### src/rtl/haraka_pkg.sv
// Shared constants, types and word-permutation tables for the Haraka MIX datapath.
package haraka_pkg;

  localparam int WORD_W         = 32;
  localparam int STATE512_WORDS = 16;
  localparam int STATE256_WORDS = 8;
  localparam int STATE_W        = STATE512_WORDS * WORD_W;

  typedef logic [WORD_W-1:0] word_t;

  typedef enum logic {
    MIX256 = 1'b0,
    MIX512 = 1'b1
  } mix_mode_e;

  // Forward tables: output word j takes input word P[j].
  localparam logic [3:0] MIX512_P [STATE512_WORDS] = '{
    4'd3, 4'd11, 4'd7, 4'd15, 4'd8, 4'd0, 4'd12, 4'd4,
    4'd9, 4'd1,  4'd13, 4'd5, 4'd2, 4'd10, 4'd6, 4'd14
  };

  localparam logic [3:0] MIX256_P [STATE256_WORDS] = '{
    4'd0, 4'd4, 4'd1, 4'd5, 4'd2, 4'd6, 4'd3, 4'd7
  };

endpackage

### src/rtl/haraka_mix_perm.sv
// Combinational Mix256/Mix512 word shuffle, forward or inverse.
module haraka_mix_perm
  import haraka_pkg::*;
(
  input  logic [STATE_W-1:0] data,
  input  mix_mode_e          mode,
  input  logic               inv,
  output logic [STATE_W-1:0] result
);

  // Word routing; Mix256 leaves words 8..15 at zero through the default.
  always_comb begin
    result = '0;
    if (mode == MIX512) begin
      for (int j = 0; j < STATE512_WORDS; j++) begin
        if (inv) begin
          result[WORD_W*int'(MIX512_P[j]) +: WORD_W] = data[WORD_W*j +: WORD_W];
        end else begin
          result[WORD_W*j +: WORD_W] = data[WORD_W*int'(MIX512_P[j]) +: WORD_W];
        end
      end
    end else begin
      for (int j = 0; j < STATE256_WORDS; j++) begin
        if (inv) begin
          result[WORD_W*int'(MIX256_P[j]) +: WORD_W] = data[WORD_W*j +: WORD_W];
        end else begin
          result[WORD_W*j +: WORD_W] = data[WORD_W*int'(MIX256_P[j]) +: WORD_W];
        end
      end
    end
  end

endmodule

### src/rtl/haraka_mix_pipe.sv
// Elastic STAGES-deep pipeline around the Haraka MIX permutation with a sideband tag.
// Optional performance counters are enabled by defining HARAKA_MIX_PERF_EN.
module haraka_mix_pipe
  import haraka_pkg::*;
#(
  parameter int STAGES = 1,
  parameter int TAG_W  = 4
) (
  input  logic               clk,
  input  logic               rst_n,
  input  logic               in_valid,
  output logic               in_ready,
  input  logic [STATE_W-1:0] in_data,
  input  logic               in_mode,
  input  logic               in_inv,
  input  logic [TAG_W-1:0]   in_tag,
  output logic               out_valid,
  input  logic               out_ready,
  output logic [STATE_W-1:0] out_data,
  output logic [TAG_W-1:0]   out_tag
`ifdef HARAKA_MIX_PERF_EN
  ,
  output logic [31:0]        perf_xfers,
  output logic [31:0]        perf_stalls
`endif
);

  logic [STATE_W-1:0] perm_s;
  logic [STAGES-1:0]  v_r;
  logic [STAGES-1:0]  adv_s;
  logic [STAGES-1:0]  src_v_s;
  logic [STATE_W-1:0] d_r     [STAGES];
  logic [STATE_W-1:0] src_d_s [STAGES];
  logic [TAG_W-1:0]   t_r     [STAGES];
  logic [TAG_W-1:0]   src_t_s [STAGES];

  haraka_mix_perm u_perm (
    .data   (in_data),
    .mode   (mix_mode_e'(in_mode)),
    .inv    (in_inv),
    .result (perm_s)
  );

  // Ready chain from the output back to stage 0; a stage loads when empty or draining.
  always_comb begin
    logic acc_s;
    acc_s = out_ready;
    for (int s = STAGES - 1; s >= 0; s--) begin
      acc_s    = !v_r[s] || acc_s;
      adv_s[s] = acc_s;
    end
  end

  // Source of each slice: the permuted input for stage 0, the previous slice otherwise.
  always_comb begin
    src_v_s[0] = in_valid;
    src_d_s[0] = perm_s;
    src_t_s[0] = in_tag;
    for (int s = 1; s < STAGES; s++) begin
      src_v_s[s] = v_r[s-1];
      src_d_s[s] = d_r[s-1];
      src_t_s[s] = t_r[s-1];
    end
  end

  // Elastic register slices; payload only moves with a valid beat.
  always_ff @(posedge clk or negedge rst_n) begin
    if (!rst_n) begin
      for (int s = 0; s < STAGES; s++) begin
        v_r[s] <= 1'b0;
        d_r[s] <= '0;
        t_r[s] <= '0;
      end
    end else begin
      for (int s = 0; s < STAGES; s++) begin
        if (adv_s[s]) begin
          v_r[s] <= src_v_s[s];
          if (src_v_s[s]) begin
            d_r[s] <= src_d_s[s];
            t_r[s] <= src_t_s[s];
          end
        end
      end
    end
  end

  assign in_ready  = adv_s[0];
  assign out_valid = v_r[STAGES-1];
  assign out_data  = d_r[STAGES-1];
  assign out_tag   = t_r[STAGES-1];

`ifdef HARAKA_MIX_PERF_EN
  logic [31:0] xfers_r;
  logic [31:0] stalls_r;

  // Output transfer and backpressure-stall counters, wrapping naturally.
  always_ff @(posedge clk or negedge rst_n) begin
    if (!rst_n) begin
      xfers_r  <= 32'd0;
      stalls_r <= 32'd0;
    end else begin
      if (out_valid && out_ready) begin
        xfers_r <= xfers_r + 32'd1;
      end
      if (out_valid && !out_ready) begin
        stalls_r <= stalls_r + 32'd1;
      end
    end
  end

  assign perf_xfers  = xfers_r;
  assign perf_stalls = stalls_r;
`endif

endmodule

### config.mk
export PLATFORM = asap7
export DESIGN_NAME = haraka_mix_pipe
export DESIGN_NICKNAME = d
export VERILOG_FILES = /design/src/rtl/haraka_pkg.sv /design/src/rtl/haraka_mix_perm.sv /design/src/rtl/haraka_mix_pipe.sv
export SDC_FILE = /design/constraint.sdc
export NUM_CORES = 1
export LEC_CHECK = 0
export BUFFER_PORTS_ARGS = -buffer_cell BUFx2_ASAP7_75t_R
export CAP_MARGIN = 20
export CORE_MARGIN = 1
export CORE_UTILIZATION = 40
export CORNER = TC
export CTS_CLUSTER_SIZE = 25
export DETAILED_ROUTE_END_ITERATION = 10
export PLACE_DENSITY = 0.66
export REMOVE_ABC_BUFFERS = 1
export SLEW_MARGIN = 20
export SYNTH_ARGS = -nofsm -noshare
export SYNTH_HDL_FRONTEND = slang
export SYNTH_SLANG_ARGS = --single-unit
### constraint.sdc
# times in ps, capacitances in fF
create_clock -name clk -period 380 [get_ports clk]
set_clock_uncertainty 10 [all_clocks]
set_input_delay 38 -clock clk [delete_from_list [all_inputs] [get_ports clk]]
set_output_delay 38 -clock clk [all_outputs]
set_load 1 [all_outputs]
==> qor.csv, run 1 <==
metric,value,unit
dp_cells,4921,
nets,7052,
h-tree-depth,1,
min_period_over_period,97.5,%
power,4.82,mW
clk_pin_slew,19,ps
yosysSeqAreaShare,42.0,%
die_w,36.2,µm
vias,49400,
path_cells,OA211x2 > BUFx3 > OA211x2 > BUFx2 > AO221x1 > BUFx2,
synth.avg_cell_area,0.143,µm²
whs_path_depth,6,
io_pins,1040,
setup_viol,0,
slew_headroom,25.8,%
power_leakage,541,nW
powerDensity,6730,mW/mm²
vias_per_cell,7.20,
ir_worst_vdd,3.88,mV
clkPwrFrac,26.0,%
finalHoldViolCount,0,
crit_required,467,ps
synthXorXnorAreaFrac,0,%
arrival,458,ps
netSwitchingFraction,33.4,%
comb_power_share,41.0,%
holdPathEnd,out_data[247]$_DFFE_PN0P_,
initial_core_util,40.2,%
crit_type,register to register,
hpwl,11.7,mm
cap_violations,0,
cts_tree,done,
synth-seq-cells,517,
core_region_area,0.00116,mm²
outcome,"complete, no violations",
fin_ws,9.64,ps
drive_gt1_share,62.5,%
slowest_stage,OA211x2,
drc,0,
ant_nets,0,
rr_worst_depth,6,
areaGrowthSynthToFinish,53.2,%
power.switching,1.61,mW
r2r_end,out_data[190]$_DFFE_PN0P_,
worst_pin_slew,237,ps
cts_buffer_depth,3,
layout_commonest_cell,BUFx2,
grt_max_degree,124,
synth_cell_type_count,19,
timing.fmax,2700,MHz
port_buffers,1039,
rr_startpoint,out_valid$_DFFE_PN0P_,
p_int,3.21,mW
path_max_fanout,59,
r2r_slack,10,ps
slew_violations,0,
gp_congestion,0.622,
wl_m3,8.79,mm
row_count,126,
rsz0062_at_grt,no,
post_drt_wl_per_cell,2.64,µm
cp-end-kind,register,
wl,18.2,mm
stdcell_count,6867,
synth_compound_area_share,34.9,%
cts.sinks,517,
fillCellCount,5244,
whs,4.16,ps
netlist_instances,3271,
drtPass1Iterations,5,
grt_pass1_wl,24.0,mm
n_antenna_cell,0,
grt-ovfl-total,0,
synthSimpleGateAreaFrac,13.3,%
hp-class,input pin to register,
worstHoldStart,in_data[247],
clk_latency,104,ps
crit_path_max_incr_delay,79,ps
die_h,36.2,µm
cts_buffers,30,
wl_m2,5.19,mm
critPathLaunchType,register,
root_buffer,BUFx8,
synth_comb_area_leader,compound AO/OA/AOI/OAI gates,
period_minus_slack,370,ps
synthAdderAreaFrac,0,%
synthesis.area,467,µm²
die_area,0.00131,mm²
grt_pass1_vias,39400,
first_iter_violations,1400,
dp_slack,61.4,ps
layout_common_cells,"2,925 x BUFx2, 518 x INVx1, 517 x DFFASRHQNx1, 517 x TIEHIx1",
grt_usage,14.7,%
wl_m4,3.30,mm
seqPwrFrac,33.0,%
ys_warn_count,1,
## synth_stat cells, drive strengths merged
cell type | instances | area (µm²)
AND2 | 452 | 39.5
AND3 | 65 | 5.69
AO21 | 452 | 39.5
AO221 | 192 | 28.0
AO31 | 192 | 44.8
AOI211 | 64 | 11.2
BUF | 299 | 22.9
DFFASRHQN | 517 | 196
INV | 520 | 22.8
NAND2 | 1 | 0.0875
OA21 | 1 | 0.102
OA211 | 193 | 22.5
OAI21 | 65 | 7.58
OAI22 | 64 | 9.33
OR2 | 193 | 16.9
TIEHI | 1 | 0.0437
## layout make-up
class | count | area [µm²] | area share (%)
Clock buffer | 46 | 11.7 | 1.64
Clock inverter | 7 | 0.612 | 0.0856
Multi-Input combinational cell | 1934 | 225 | 31.5
Tie cell | 517 | 22.6 | 3.16
Tap cell | 316 | 9.21 | 1.29
Inverter | 520 | 22.9 | 3.20
Sequential cell | 517 | 196 | 27.4
Timing Repair Buffer | 3010 | 227 | 31.8
## repair_timing
item	4_1_cts	5_1_grt
hold buffers	996	890
setup buffers	0	2
endpoints found under the setup margin	0	69
endpoints found under the hold margin	749	343
## logic make-up after synthesis
| kind of cell | count (synthesis) |
|---|---|
| AO/OA/AOI/OAI | 1223 |
| buffers and inverters | 819 |
| AND/OR/NAND/NOR | 711 |
| flip-flops | 517 |
| other | 1 |
## critical path: cells and delay by family, from the launching register on
kind            cells  cell delay [ps]
buf+inv             3               89
compound gates      3              158
flops               1               75
## flip-flops by register name, summed over array words and instances, names as in the netlist
name	flops
out_valid	1
out_tag	4
out_data	512
## power groups by stage
stage          sequential [mW]  combinational, mW  clock (mW)
5_1_grt                   1.60               2.05        1.30
3_3_place_gp              1.61               1.45           0
3_5_place_dp              1.61               1.46           0
6_report                  1.59               1.98        1.25
4_1_cts                   1.59               1.70        1.25
2_1_floorplan             1.60              0.908           0
## routing by layer
metal,global-route usage [%],up-vias,part of all wire [%]
M7,0,-,0
M6,0,0,0.10
M5,4.40,28,4.7
M4,7.54,828,18
M3,29.4,5419,48
M2,31.0,26000,29
M1,-,17200,-
## worst max-delay path by stage
stage | start | to | slack, ps | cells after the start
after floorplan | out_valid$_DFFE_PN0P_ | out_data[100]$_DFFE_PN0P_ | -812 | 2
after global placement | in_mode | out_data[76]$_DFFE_PN0P_ | 63 | 5
after detailed placement | in_mode | out_data[61]$_DFFE_PN0P_ | 61 | 5
after CTS | out_valid$_DFFE_PN0P_ | out_data[76]$_DFFE_PN0P_ | 33 | 6
after global routing | out_valid$_DFFE_PN0P_ | out_data[190]$_DFFE_PN0P_ | 2 | 6
final | out_valid$_DFFE_PN0P_ | out_data[190]$_DFFE_PN0P_ | 10 | 6
## metrics by stage
stage	util [%]	area (µm²)	setup TNS, ps
6_report	61.6	715	0
5_1_grt	61.6	715	0
4_1_cts	55.8	648	0
3_5_place_dp	48.5	563	0
3_3_place_gp	48.5	563	0
2_1_floorplan	-	467	-403610
No activity file was read; power rests on OpenSTA's default activity.
==> inputs of run 2 (changes only) <==
--- a/config.mk
+++ b/config.mk
@@ -5,14 +5,17 @@
 export SDC_FILE = /design/constraint.sdc
 export NUM_CORES = 1
 export LEC_CHECK = 0
+export ABC_CLOCK_PERIOD_IN_PS = 380
 export BUFFER_PORTS_ARGS = -buffer_cell BUFx2_ASAP7_75t_R
 export CAP_MARGIN = 20
+export CELL_PAD_IN_SITES_DETAIL_PLACEMENT = 1
+export CELL_PAD_IN_SITES_GLOBAL_PLACEMENT = 2
 export CORE_MARGIN = 1
-export CORE_UTILIZATION = 40
+export CORE_UTILIZATION = 35
 export CORNER = TC
 export CTS_CLUSTER_SIZE = 25
 export DETAILED_ROUTE_END_ITERATION = 10
-export PLACE_DENSITY = 0.66
+export PLACE_DENSITY = 0.84
 export REMOVE_ABC_BUFFERS = 1
 export SLEW_MARGIN = 20
 export SYNTH_ARGS = -nofsm -noshare
==> qor.csv, run 2 (synthesis results as in run 1) <==
metric,value,unit
outcome,"complete, no violations",
clk_latency,97,ps
grt_pass1_vias,41800,
dp_cells,4955,
first_iter_violations,1231,
core_region_area,0.00132,mm²
powerDensity,7080,mW/mm²
critPathLaunchType,register,
drive_gt1_share,60.2,%
gp_congestion,0.623,
die_h,38.5,µm
h-tree-depth,2,
largest_register_ffs,512,
startpoint,out_valid$_DFFE_PN0P_,
row_count,134,
grt_pass1_wl,27.2,mm
min_period_over_period,95.4,%
die_area,0.00148,mm²
placed_cell_area,564,µm²
n_antenna_cell,0,
crit_required,458,ps
setup_viol,0,
worstHoldStart,in_data[25],
layout_commonest_cell,BUFx2,
layout_common_cells,"2,529 x BUFx2, 518 x INVx1, 517 x DFFASRHQNx1, 517 x TIEHIx1",
vias,48900,
grt-ovfl-total,0,
fin_ws,17.5,ps
cts_buffers,34,
hpwl,13.3,mm
post_drt_wl_per_cell,3.22,µm
grt_max_degree,84,
timing.fmax,2760,MHz
finalHoldViolCount,0,
fin_setup_tns,0,ps
power_leakage,508,nW
slew_violations,0,
initial_core_util,35.4,%
period_minus_slack,363,ps
path_max_fanout,26,
power,4.86,mW
nets,6663,
slew_headroom,21.2,%
die_w,38.5,µm
drtPass1Iterations,5,
io_pins,1040,
cts_tree,done,
worst_pin_slew,252,ps
wl,20.9,mm
areaGrowthSynthToFinish,47.1,%
cap_violations,0,
vias_per_cell,7.52,
ant_nets,0,
cts_buffer_depth,3,
postLayoutCellArea,687,µm²
cts.sinks,517,
crit_type,register to register,
hp-class,input pin to register,
drc,0,
ir_worst_vdd,3.75,mV
cp-end-kind,register,
rsz0062_at_grt,no,
clk_pin_slew,17,ps
dp_slack,63.6,ps
grt_usage,15.0,%
port_buffers,1039,
stdcell_count,6502,
rr_startpoint,out_valid$_DFFE_PN0P_,
arrival,441,ps
root_buffer,BUFx8,
## run 2: timing repair
action,in CTS,in global routing
setup buffers,0,0
hold buffers,1004,482
hold endpoints to repair,582,284
## run 2: layout make-up
type | count | area (µm²)
fillers | 9606 | 632
multi-input cells | 1934 | 225
flip-flops and latches | 517 | 196
repair buffers | 2617 | 196
inverters | 520 | 22.9
tie cells | 517 | 22.6
clock buffers | 54 | 13.4
well taps | 336 | 9.80
clock inverters | 7 | 0.860
## run 2: power by group
part           internal [mW]  switching [mW]  total (mW)  leakage (nW)
Clock                  0.741           0.639        1.38          21.4
Sequential              1.51          0.0904        1.60          84.9
Combinational          0.954           0.929        1.88           401
Total                   3.20            1.66        4.86           508
## run 2: critical path, stage by stage, from the launching register on
cell and delay, ps:
DFFASRHQNx1 74, OA211x2 81, BUFx3 54, OA211x2 56
AO221x1 33, BUFx2 22
## run 2: final timing paths
kind	end	slack, ps	depth (start not counted)
setup / recovery	out_data[106]$_DFFE_PN0P_	17	5
hold / removal	out_data[121]$_DFFE_PN0P_	6	4
setup reg to reg	out_data[106]$_DFFE_PN0P_	17	5
hold reg to reg	out_data[426]$_DFFE_PN0P_	60	2
max in group asynchronous	out_data[277]$_DFFE_PN0P_	270	5
min in group asynchronous	out_data[414]$_DFFE_PN0P_	22	5
## run 2: per-stage QoR
step / hold WS (ps) / utilization (%)
after floorplan: 6.84 / -
after global placement: 46.6 / 42.8
after detailed placement: 46.9 / 42.8
after CTS: -35.2 / 49.4
after global routing: -0.294 / 52.1
final: 6.48 / 52.1
## run 2: per-layer routing
| layer | global-route usage, % | wire length, µm |
|---|---|---|
| M3 | 29.7 | 9930 |
| M5 | 4.99 | 1180 |
| M6 | 0 | 7 |
| M7 | 0 | 4 |
| M2 | 32.0 | 6370 |
| M4 | 7.39 | 3430 |
==> inputs of run 3 (changes only) <==
--- a/config.mk
+++ b/config.mk
@@ -10,11 +10,13 @@
 export CAP_MARGIN = 20
 export CELL_PAD_IN_SITES_DETAIL_PLACEMENT = 1
 export CELL_PAD_IN_SITES_GLOBAL_PLACEMENT = 2
+export CORE_ASPECT_RATIO = 0.8
 export CORE_MARGIN = 1
 export CORE_UTILIZATION = 35
 export CORNER = TC
 export CTS_CLUSTER_SIZE = 25
 export DETAILED_ROUTE_END_ITERATION = 10
+export GPL_TIMING_DRIVEN = 0
 export PLACE_DENSITY = 0.84
 export REMOVE_ABC_BUFFERS = 1
 export SLEW_MARGIN = 20
==> qor.csv, run 3 (synthesis results as in run 1) <==
metric,value,unit
outcome,"finished, violations left",
violations,"hold timing, slew limit, setup timing",
whs,-0.184,ps
grt_pass1_vias,41100,
wl_m2,6.59,mm
slew_headroom,-0.939,%
path_max_fanout,106,
postLayoutCellArea,743,µm²
powerDensity,6760,mW/mm²
drtPass1Iterations,4,
first_iter_violations,1303,
clk_pin_slew,22,ps
n_antenna_cell,0,
period_minus_slack,421,ps
initial_core_util,35.3,%
wl,22.1,mm
timing.fmax,2380,MHz
grt_usage,13.9,%
layout_commonest_cell,BUFx2,
rsz0062_at_grt,yes,
areaGrowthSynthToFinish,59.1,%
ant_nets,0,
crit_required,468,ps
fin_ws,-41.0,ps
cts_tree,done,
drive_gt1_share,63.2,%
dp_cells,4939,
port_buffers,1039,
power_leakage,584,nW
root_buffer,BUFx8,
die_area,0.00148,mm²
hpwl,12.2,mm
ir_worst_vdd,3.95,mV
critPathLaunchType,input pin,
nets,7173,
die_h,34.7,µm
drc,0,
vias_per_cell,7.48,
stdcell_count,6976,
slew_violations,1,
finalHoldViolCount,1,
largest_register_ffs,512,
wl_m3,11.1,mm
h-tree-depth,1,
post_drt_wl_per_cell,3.17,µm
gp_congestion,0.555,
placed_cell_area,580,µm²
grt-ovfl-total,0,
cap_violations,0,
layout_common_cells,"2,970 x BUFx2, 518 x INVx1, 517 x DFFASRHQNx1, 517 x TIEHIx1",
io_pins,1040,
cp-end-kind,register,
utilization,56.2,%
grt_pass1_wl,25.7,mm
min_period_over_period,111,%
cts_buffer_depth,3,
core_region_area,0.00132,mm²
fin_setup_tns,-3014,ps
crit_type,input pin to register,
worst_pin_slew,323,ps
row_count,120,
wl_m4,3.04,mm
grt_max_degree,110,
die_w,42.8,µm
vias,52200,
cts.sinks,517,
cts_buffers,31,
arrival,509,ps
setup_viol,215,
hp-class,input pin to register,
clk_latency,109,ps
[run 3: through the flow]
stage                     setup slack (ps)  power [mW]
after floorplan                       -812        2.51
after global placement               -2688        3.25
after detailed placement              -159        3.14
after CTS                             1.42        4.67
after global routing                 -16.0        5.14
final                                -41.0        5.02
[run 3: cell type report]
type                       instances  area (µm²)
fill                            9820         578
clock inverter                    11        1.04
timing repair inverter             2       0.233
clock buffer                      46        12.1
multi-input combinational       1934         225
sequential                       517         196
timing repair buffer            3128         253
tap                              301        8.78
inverter                         520        23.6
tie                              517        22.6
[run 3: final timing paths]
check / start / endpoint / slack, ps / cells after the start
max in group asynchronous: rst_n / out_data[230]$_DFFE_PN0P_ / 31 / 9
max: in_inv / out_data[508]$_DFFE_PN0P_ / -41 / 9
max reg2reg: out_valid$_DFFE_PN0P_ / out_data[323]$_DFFE_PN0P_ / -12 / 8
min in group asynchronous: rst_n / out_data[332]$_DFFE_PN0P_ / 20 / 6
min reg2reg: out_data[4]$_DFFE_PN0P_ / out_data[4]$_DFFE_PN0P_ / 47 / 1
min: in_data[296] / out_data[40]$_DFFE_PN0P_ / -0.2 / 5
[run 3: critical path: stages]
cell	delay, ps
BUFx8	27
BUFx24	36
BUFx24	54
BUFx24	71
AND2x2	58
AO21x1	24
BUFx2	21
AO31x2	20
BUFx2	18
[run 3: what timing repair did]
action                                 4_1_cts  5_1_grt
endpoints found under the hold margin      690      382
hold buffers                              1001      931
setup endpoints to repair                  118      371
gates cloned                                 1       24
pin swaps                                    3        8
setup buffers                                7       23
[run 3: per-layer routing]
metal / track usage (%) / part of all wire, %
M2: 29.0 / 30
M6: 0 / 0.063
M7: 0 / 0
M3: 27.8 / 50
M5: 5.57 / 6.3
M4: 5.86 / 14
[run 3: power by group]
group          internal, mW  total, mW  switching [mW]
Clock                 0.680       1.32           0.645
Combinational          1.11       2.10           0.986
Sequential             1.50       1.60          0.0970
